===== src/rtl/midori64_decrypt_if.sv =====
`default_nettype none
// ============================================================================
// Module      : midori64_decrypt_if
// Description : Ciphertext-in / plaintext-out valid-ready bundle for the
//               iterative Midori64 decryption core.
// Revision    : 1.0
// ============================================================================
interface midori64_decrypt_if;
  logic         in_valid;
  logic         in_ready;
  logic [63:0]  ct;
  logic [127:0] key;
  logic         out_valid;
  logic         out_ready;
  logic [63:0]  pt;

  modport master (
    output in_valid, ct, key, out_ready,
    input  in_ready, out_valid, pt
  );

  modport slave (
    input  in_valid, ct, key, out_ready,
    output in_ready, out_valid, pt
  );
endinterface
`default_nettype wire


===== src/rtl/midori64_decrypt.sv =====
`default_nettype none
// ============================================================================
// Module      : midori64_decrypt
// Description : Round-iterative Midori64 decryptor, one inverse round per clk.
// Revision    : 1.0
// ============================================================================
module midori64_decrypt (
  input  wire logic          clk,
  input  wire logic          rst_n,
  midori64_decrypt_if.slave  bus
);

  typedef enum logic [1:0] {
    IDLE = 2'd0,
    RUN  = 2'd1,
    DONE = 2'd2
  } state_t;

  // Source cell index for each output cell of the inverse shuffle.
  localparam logic [63:0] ISH_SRC = 64'h07E9_52BC_F816_AD43;

  state_t       r_fsm, w_fsm_nxt;
  logic [63:0]  r_state, w_state_nxt;
  logic [3:0]   r_rnd, w_rnd_nxt;
  logic [127:0] r_key, w_key_nxt;
  logic [63:0]  w_wk, w_rk, w_round;

  function automatic logic [3:0] sb0(input logic [3:0] x);
    logic [3:0] y;
    case (x)
      4'h0: y = 4'hC;  4'h1: y = 4'hA;  4'h2: y = 4'hD;  4'h3: y = 4'h3;
      4'h4: y = 4'hE;  4'h5: y = 4'hB;  4'h6: y = 4'hF;  4'h7: y = 4'h7;
      4'h8: y = 4'h8;  4'h9: y = 4'h9;  4'hA: y = 4'h1;  4'hB: y = 4'h5;
      4'hC: y = 4'h0;  4'hD: y = 4'h2;  4'hE: y = 4'h4;  default: y = 4'h6;
    endcase
    return y;
  endfunction

  function automatic logic [63:0] sc(input logic [63:0] x);
    logic [63:0] y;
    for (int j = 0; j < 16; j++) y[4*j +: 4] = sb0(x[4*j +: 4]);
    return y;
  endfunction

  function automatic logic [63:0] mc(input logic [63:0] x);
    logic [63:0] y;
    logic [15:0] col;
    logic [3:0]  sum;
    for (int c = 0; c < 4; c++) begin
      col = x[63-16*c -: 16];
      sum = col[15:12] ^ col[11:8] ^ col[7:4] ^ col[3:0];
      y[63-16*c -: 16] = {sum ^ col[15:12], sum ^ col[11:8],
                          sum ^ col[7:4],   sum ^ col[3:0]};
    end
    return y;
  endfunction

  function automatic logic [63:0] ish(input logic [63:0] x);
    logic [63:0] y;
    int          src;
    for (int j = 0; j < 16; j++) begin
      src = int'(ISH_SRC[63-4*j -: 4]);
      y[63-4*j -: 4] = x[63-4*src -: 4];
    end
    return y;
  endfunction

  // Bit 15 of each constant belongs to cell s0.
  function automatic logic [15:0] beta(input logic [3:0] i);
    logic [15:0] b;
    case (i)
      4'd0:  b = 16'h15B3;  4'd1:  b = 16'h78C0;  4'd2:  b = 16'hA435;
      4'd3:  b = 16'h6213;  4'd4:  b = 16'h104F;  4'd5:  b = 16'hD170;
      4'd6:  b = 16'h0266;  4'd7:  b = 16'h0BCC;  4'd8:  b = 16'h9481;
      4'd9:  b = 16'h40B8;  4'd10: b = 16'h7197;  4'd11: b = 16'h228E;
      4'd12: b = 16'h5130;  4'd13: b = 16'hF8CA;  4'd14: b = 16'hDF90;
      default: b = 16'h0000;
    endcase
    return b;
  endfunction

  function automatic logic [63:0] spread(input logic [15:0] b);
    logic [63:0] y;
    for (int j = 0; j < 16; j++) y[63-4*j -: 4] = {3'b000, b[15-j]};
    return y;
  endfunction

  assign w_wk    = r_key[127:64] ^ r_key[63:0];
  assign w_rk    = (r_rnd[0] ? r_key[63:0] : r_key[127:64]) ^ spread(beta(r_rnd));
  assign w_round = sc(ish(mc(r_state ^ w_rk)));
  assign bus.pt  = r_state;

  always_ff @(posedge clk or negedge rst_n) begin
    if (!rst_n) begin
      r_fsm   <= IDLE;
      r_state <= 64'd0;
      r_rnd   <= 4'd0;
      r_key   <= 128'd0;
    end else begin
      r_fsm   <= w_fsm_nxt;
      r_state <= w_state_nxt;
      r_rnd   <= w_rnd_nxt;
      r_key   <= w_key_nxt;
    end
  end

  always_comb begin
    w_fsm_nxt     = r_fsm;
    w_state_nxt   = r_state;
    w_rnd_nxt     = r_rnd;
    w_key_nxt     = r_key;
    bus.in_ready  = 1'b0;
    bus.out_valid = 1'b0;
    case (r_fsm)
      IDLE: begin
        bus.in_ready = 1'b1;
        if (bus.in_valid) begin
          w_key_nxt   = bus.key;
          w_state_nxt = sc(bus.ct ^ bus.key[127:64] ^ bus.key[63:0]);
          w_rnd_nxt   = 4'd14;
          w_fsm_nxt   = RUN;
        end
      end
      RUN: begin
        if (r_rnd == 4'd0) begin
          w_state_nxt = w_round ^ w_wk;
          w_fsm_nxt   = DONE;
        end else begin
          w_state_nxt = w_round;
          w_rnd_nxt   = r_rnd - 4'd1;
        end
      end
      DONE: begin
        bus.out_valid = 1'b1;
        if (bus.out_ready) w_fsm_nxt = IDLE;
      end
      default: w_fsm_nxt = IDLE;
    endcase
  end

endmodule
`default_nettype wire


===== src/flat_wrapper.sv =====
// flat-port wrapper written by rule: the top's interface ports become plain ports
module midori64_decrypt_flat 
  (clk, rst_n, bus_in_valid, bus_ct, bus_key, bus_out_ready, bus_in_ready, bus_out_valid, bus_pt);
  midori64_decrypt_if bus_i ();
  input  wire logic clk;
  input  wire logic rst_n;
  input wire logic [$bits(bus_i.in_valid)-1:0] bus_in_valid;
  input wire logic [$bits(bus_i.ct)-1:0] bus_ct;
  input wire logic [$bits(bus_i.key)-1:0] bus_key;
  input wire logic [$bits(bus_i.out_ready)-1:0] bus_out_ready;
  output wire logic [$bits(bus_i.in_ready)-1:0] bus_in_ready;
  output wire logic [$bits(bus_i.out_valid)-1:0] bus_out_valid;
  output wire logic [$bits(bus_i.pt)-1:0] bus_pt;
  assign bus_i.in_valid = bus_in_valid;
  assign bus_i.ct = bus_ct;
  assign bus_i.key = bus_key;
  assign bus_i.out_ready = bus_out_ready;
  assign bus_in_ready = bus_i.in_ready;
  assign bus_out_valid = bus_i.out_valid;
  assign bus_pt = bus_i.pt;
  midori64_decrypt u_core (.clk(clk), .rst_n(rst_n), .bus(bus_i));
endmodule

===== config.mk =====
export PLATFORM = ihp-sg13g2
export DESIGN_NAME = midori64_decrypt_flat
export DESIGN_NICKNAME = d
export VERILOG_FILES = /design/src/rtl/midori64_decrypt_if.sv /design/src/rtl/midori64_decrypt.sv /design/src/flat_wrapper.sv
export SDC_FILE = /design/constraint.sdc
export NUM_CORES = 1
export LEC_CHECK = 0
export BUFFER_PORTS_ARGS = -buffer_cell sg13g2_buf_2
export CAP_MARGIN = 10
export CORE_MARGIN = 35
export CORE_UTILIZATION = 48
export DETAILED_ROUTE_END_ITERATION = 6
export PLACE_DENSITY = 0.75
export REMOVE_ABC_BUFFERS = 1
export SETUP_SLACK_MARGIN = 0.3
export SLEW_MARGIN = 5
export SYNTH_ARGS = -nofsm -noshare
export SYNTH_HDL_FRONTEND = slang
export SYNTH_SLANG_ARGS = --single-unit

===== constraint.sdc =====
create_clock -name clk -period 3.5 [get_ports clk]
set_input_delay 0.525 -clock clk [delete_from_list [all_inputs] [get_ports clk]]
set_output_delay 0.525 -clock clk [all_outputs]
set_load 0.01 [all_outputs]

==> results of run 1 <==
[routing by layer]
layer	global-route usage	vias up
Metal5	0	-
Metal4	0.00277	2
Metal3	0.154	325
Metal2	0.212	6162
Metal1	-	6678
[synthesized netlist by cell type, types with 4 or more instances]
library cell  count
buf_1            72
inv_1            37
or3_1             4
and4_1            4
and2_1           51
or2_1            19
and3_1            6
a221oi_1         25
nand2_1         127
dfrbpq_1        198
mux2_1          198
o21ai_1         132
nor3_1           41
xnor2_1         326
a22oi_1          21
nor2_1          112
xor2_1          123
nor2b_1          22
a21oi_1         137
buf_8            15
nand2b_1         28
nand3_1           7
buf_16            4
a21o_1            6
[cell type report]
class	instances	area share
clock buffer	49	0.0475
clock inverter	6	0.00103
inverter	39	0.00682
multi-input combinational	1400	0.531
sequential	198	0.306
timing repair buffer	394	0.107
[state kept, by name, indices dropped and copies added, names as in the netlist]
register,flops
u_core.bus.pt,64
u_core.r_fsm,2
u_core.r_key,128
u_core.r_rnd,4
[worst max-delay path, cell delays in order (launching register included)]
cell and delay (ns):
dfrbpq_1 0.24, buf_1 0.24, buf_1 0.26, buf_1 0.21, mux2_1 0.20, xor2_1 0.11
xnor2_1 0.14, xor2_1 0.21, xnor2_1 0.25, o21ai_1 0.17, or2_1 0.14, a221oi_1 0.14
[metrics by stage]
step           utilization  TNS [ns]  cells  worst slack (ns)
2_1_floorplan            -   -507.07   1637             -3.85
5_1_grt              0.562         0   2086             0.856
3_5_place_dp         0.534         0   2031              1.10
3_3_place_gp         0.534         0   2031              1.18
6_report             0.562         0   2086              1.06
4_1_cts              0.562         0   2086              1.06
[worst min path at each step]
| stage | start | endpoint | slack [ns] | cells past startpoint |
|---|---|---|---|---|
| CTS | bus_key[8] | u_core.r_key[8] | 0.31 | 2 |
| global route | bus_key[10] | u_core.r_key[10] | 0.31 | 2 |
| floorplan | u_core.r_key[0] | u_core.r_key[0] | 0.32 | 1 |
| detailed placement | u_core.r_key[54] | u_core.r_key[54] | 0.33 | 1 |
| finish | u_core.r_key[62] | u_core.r_key[62] | 0.34 | 1 |
| global placement | u_core.r_key[125] | u_core.r_key[125] | 0.33 | 1 |
[cell families (layout without fill, tap and decap cells)]
family	Yosys count	count (layout)	synth area share
XOR/XNOR	449	449	0.234
AND/OR/NAND/NOR	430	430	0.128
AO/OA/AOI/OAI	322	322	0.112
multiplexers	199	199	0.130
flip-flops	198	198	0.349
buffers and inverters	133	488	0.0470
==> results.tsv, run 1 <==
stage	metric	value	unit
floorplan	die width	311	um
clocking	CTS buffer count	49	
clocking	cts hold-fix bufs	0	
status	violated checks	fanout limit	
logic_synthesis	Synth Cell Area	27800	um2
setup_path	Worst R2R Setup Slack	1.06	ns
logic_synthesis	Synth area leaders	dfrbpq_1 35%, xnor2_1 17%, mux2_1 13%	
route	uppermost layer routed	Metal5	
logic_synthesis	Post-Syn Instances	1731	
clocking	Clock Latency Late Sink	0.38	ns
logic_synthesis	Synth area leader	dfrbpq_1	
sta	number of max-slew violations in the final report	0	
setup_path	Crit. End Element	flop	
setup_path	reg2reg path depth	11	
placement	RD Place Congestion	0.568	
sta	Worst Hold Slack	0.338	ns
sta	final hold viol count	0	
sta	RSZ-0062 raised after global routing	false	
cells_and_area	Fillers	3052	
clocking	Clock Tree Buf Depth	3	
setup_path	Startpoint Class	flop	
global_route	vias in the first global route	13500	
global_route	initial antenna violation count	0	
global_route	largest net degree at the start of global routing	17	
route	wire length on Metal2	34600	um
setup_path	CP Launch Point	u_core.r_rnd[0]	
route	Metal3 wire len	32400	um
clocking	CTS tree	done	
route	Detail Route Metal4 WL	2110	um
clocking	post-cts resize count	0	
logic_synthesis	flops & latches, synth	198	
setup_path	worst setup path end	u_core.bus.pt[50]	
setup_path	worst reg2reg path startpoint	u_core.r_rnd[0]	
cells_and_area	ANT cells	0	
floorplan	FP Rows	62	
clocking	setup bufs post-CTS	0	
route	DRC	0	
floorplan	DIE HEIGHT	311	um
cells_and_area	Final Cell Area	31700	um2
floorplan	Die ar.	96500	um2
setup_path	Worst R2R End	u_core.bus.pt[50]	
global_route	GR Util All Layers	0.0907	
logic_synthesis	Synth Area per Inst	16.1	um2
cells_and_area	multi-input logic area	16800	um2
logic_synthesis	Seq/Total Area, Yosys	0.349	
setup_path	worst endpoint required time	3.73	ns
sta	fmax	410	MHz
floorplan	Well Taps	0	
sta	fin crit share	0.697	
sta	Max-slew headroom	0.651	
logic_synthesis	Warnings, synthesis	1	
logic_synthesis	ys flop type	dfrbpq_1	
cells_and_area	Nets	2278	
floorplan	I/O pins	262	
job	max_cap viols	0	
clocking	root buf cell	buf_8	
cells_and_area	area grow syn2layout	13.8	%
logic_synthesis	Distinct cells, synth	33	
setup_path	crit-path max FO	8	
clocking	clk sinks	198	
floorplan	Initial Utilization	0.493	
placement	DP HPWL	57600	um
setup_path	Worst EP arrival	2.67	ns
sta	Finish-stage setup viols	0	
floorplan	core area	56400	um2
sta	Clock Skews	0.00864	ns
cells_and_area	most frequent cells in the layout	326 x xnor2_1, 270 x buf_2, 198 x mux2_1, 198 x dfrbpq_1, 137 x a21oi_1	
route	drt first pass iters	5	
clocking	clock slew at reported path FFs	0.03	ns
worst_hold_path	min-delay worst type	reg2reg	
logic_synthesis	post-synth top area share	0.349	
global_route	gr ovfl total	0	
route	Vias/cell	6.31	
status	run status	complete, but fails checks	
sta	max-fanout violation count	1	
clocking	htree depth	5	
global_route	global-route wire length before repair	101000	um
sta	Worst Tran Pin Value	0.875	ns
cells_and_area	FF+latch area	9700	um2
route	Iter 0 DRT Violations	811	
setup_path	Crit Path Category	reg2reg	
route	final wirelength	69200	um
route	wire per inst	33.2	um
route	ANT nets after route	0	
route	total number of vias	13200	
sta	post-route minimum period	2.44	ns
cells_and_area	most common cell after layout, fill and taps aside	xnor2_1	
placement	Port Buffers	261	
cells_and_area	share of cells above drive strength 1	0.158	
placement	Post-DP Area	30100	um2
Power of run 1 is not shown: default switching activity piles up to over one toggle a cycle in this logic, so the estimate is an artifact.
==> inputs of run 2 (changes only) <==
Clock period 3.5 ns to 2.5 ns, I/O delays scaled along.
==> results.tsv, run 2 (same netlist as run 1, synthesis figures left out) <==
stage	metric	value	unit	change
clocking	clock slew at reported path FFs	0.03	ns	about the same
setup_path	Worst R2R Setup Slack	0.38	ns	-0.68 ns
cells_and_area	number of flip-flops in the largest register	128		unchanged
status	run status	complete, but fails checks		
cells_and_area	area grow syn2layout	15.0	%	
setup_path	worst reg2reg path startpoint	u_core.r_rnd[2]		
route	drt first pass iters	5		unchanged
route	ANT nets after route	0		unchanged
floorplan	Well Taps	0		unchanged
status	violated checks	fanout limit		
setup_path	Crit. End Element	flop		
global_route	GR Util Metal3	0.157		+0.00287
setup_path	Worst R2R End	u_core.bus.pt[10]		
cells_and_area	most common cell after layout, fill and taps aside	xnor2_1		
floorplan	DIE HEIGHT	311	um	unchanged
global_route	largest net degree at the start of global routing	17		unchanged
worst_hold_path	min-delay worst type	in2reg		
placement	dpl cells	2040		+0.44%
route	wire per inst	33.2	um	+0.12%
cells_and_area	most frequent cells in the layout	326 x xnor2_1, 286 x buf_2, 198 x mux2_1		
cells_and_area	Cell Count, Final, Fillers Out	2123		+1.8%
route	DRC	0		unchanged
clocking	cts hold-fix bufs	0		unchanged
cells_and_area	Final Core Density	0.568		+0.00596
clocking	CTS buffer count	49		unchanged
sta	Worst Hold Slack	0.180	ns	-0.159 ns
clocking	htree depth	5		unchanged
setup_path	reg2reg path depth	11		unchanged
sta	final hold viol count	0		unchanged
floorplan	die width	311	um	unchanged
placement	Port Buffers	261		unchanged
worst_hold_path	hold path endpoint	u_core.r_fsm[1]		
setup_path	Startpoint Class	flop		
cells_and_area	share of cells above drive strength 1	0.165		+0.00761
cells_and_area	Nets	2315		+1.6%
sta	max-fanout violation count	1		unchanged
clocking	Clock Tree Buf Depth	3		unchanged
global_route	global routing usage on Metal4	0.00329		+0.000520
sta	fmax	471	MHz	+15%
clocking	Clock Latency Late Sink	0.39	ns	about the same
worst_hold_path	HP Start	bus_out_ready		
global_route	Metal2 usage	0.213		+0.00169
setup_path	Crit Path Category	reg2reg		
sta	number of max-slew violations in the final report	0		unchanged
clocking	root buf cell	buf_8		
setup_path	Worst EP arrival	2.37	ns	-0.30 ns
global_route	global-route wire length before repair	102000	um	+0.83%
floorplan	Die ar.	96500	um2	unchanged
global_route	initial antenna violation count	0		unchanged
floorplan	FP Rows	62		unchanged
sta	Worst Tran Pin Value	0.376	ns	-0.499 ns
clocking	clk sinks	198		unchanged
floorplan	Initial Utilization	0.493		unchanged
sta	Clock Skews	0.0140	ns	+0.00532 ns
sta	fin crit share	0.849		+0.152
placement	RD Place Congestion	0.575		+1.2%
sta	post-route minimum period	2.12	ns	-0.315 ns
global_route	grt peak-use layer	Metal2		
placement	DP HPWL	58600	um	+1.6%
floorplan	I/O pins	262		unchanged
sta	RSZ-0062 raised after global routing	false		
clocking	CTS tree	done		
setup_path	crit-path max FO	8		unchanged
route	total number of vias	13400		+2.0%
cells_and_area	Reg with most FFs	u_core.r_key		
global_route	GR Util All Layers	0.0920		+0.00129
cells_and_area	Fillers	3019		-1.1%
route	Vias/cell	6.33		+0.23%
global_route	gr ovfl total	0		unchanged
job	max_cap viols	0		unchanged
cells_and_area	ANT cells	0		unchanged
route	final wirelength	70500	um	+1.9%
setup_path	worst endpoint required time	2.75	ns	-0.98 ns
sta	Max-slew headroom	0.850		+0.199
route	Iter 0 DRT Violations	777		-4.2%
global_route	vias in the first global route	13500		-0.23%
sta	Finish-stage setup viols	0		unchanged
floorplan	core area	56400	um2	unchanged
worst_hold_path	hold-critical path depth	3		+2
## run 2: cell types whose count changed in the layout (fill, tap and decap cells not counted), sizes merged
| cell | delta |
|---|---|
| buf | +37 |
## run 2: area by class of cell
| cell class | instances | area, um2 | share of cell area |
|---|---|---|---|
| repair buffers | 431 | 3720 | 0.116 |
| multi-input cells | 1400 | 16800 | 0.525 |
| clock buffers | 49 | 1500 | 0.0470 |
| flip-flops and latches | 198 | 9700 | 0.303 |
| clock inverters | 6 | 32.7 | 0.00102 |
| inverters | 39 | 216 | 0.00675 |
## run 2: layer usage
metal	wire, um	vias up	share of wire
Metal5	4	-	0.000057
Metal4	2790	2	0.040
Metal3	33100	394	0.47
Metal2	34600	6291	0.49
Metal1	-	6744	-
## run 2: metrics by stage
| stage | worst slack (ns) | area, um2 | TNS (ns) |
|---|---|---|---|
| 4_1_cts | 0.316 | 31800 | 0 |
| 6_report | 0.377 | 32000 | 0 |
| 5_1_grt | 0.297 | 32000 | 0 |
| 3_5_place_dp | 0.247 | 30200 | 0 |
| 2_1_floorplan | -4.70 | 26700 | -665.26 |
| 3_3_place_gp | 0.342 | 30200 | 0 |
## run 2: worst max-delay path by stage
| stage | cells past startpoint | from | slack [ns] | endpoint |
|---|---|---|---|---|
| floorplan | 3 | bus_in_valid | -4.70 | u_core.r_key[0] |
| global placement | 12 | u_core.r_rnd[0] | 0.34 | u_core.bus.pt[30] |
| detailed placement | 11 | u_core.r_rnd[0] | 0.25 | u_core.bus.pt[60] |
| CTS | 13 | u_core.r_rnd[0] | 0.32 | u_core.bus.pt[42] |
| global route | 11 | u_core.r_rnd[2] | 0.30 | u_core.bus.pt[10] |
| finish | 11 | u_core.r_rnd[2] | 0.38 | u_core.bus.pt[10] |
## run 2: critical path, stage by stage, from the launching register on
cell	delay (ns)
dfrbpq_1	0.27
buf_4	0.17
buf_2	0.13
nor2b_2	0.06
a21o_1	0.12
a221oi_1	0.22
xnor2_1	0.17
xor2_1	0.23
xnor2_1	0.26
nor2_2	0.09
or3_1	0.15
a221oi_1	0.12
## run 2: repair_timing
| item | in CTS | in global routing |
|---|---|---|
| resized for setup | 1 | 10 |
| endpoints found under the setup margin | 9 | 59 |
| setup buffers | 7 | 21 |
| pin swaps | 1 | 11 |
Power of run 2 is left out for the same reason.
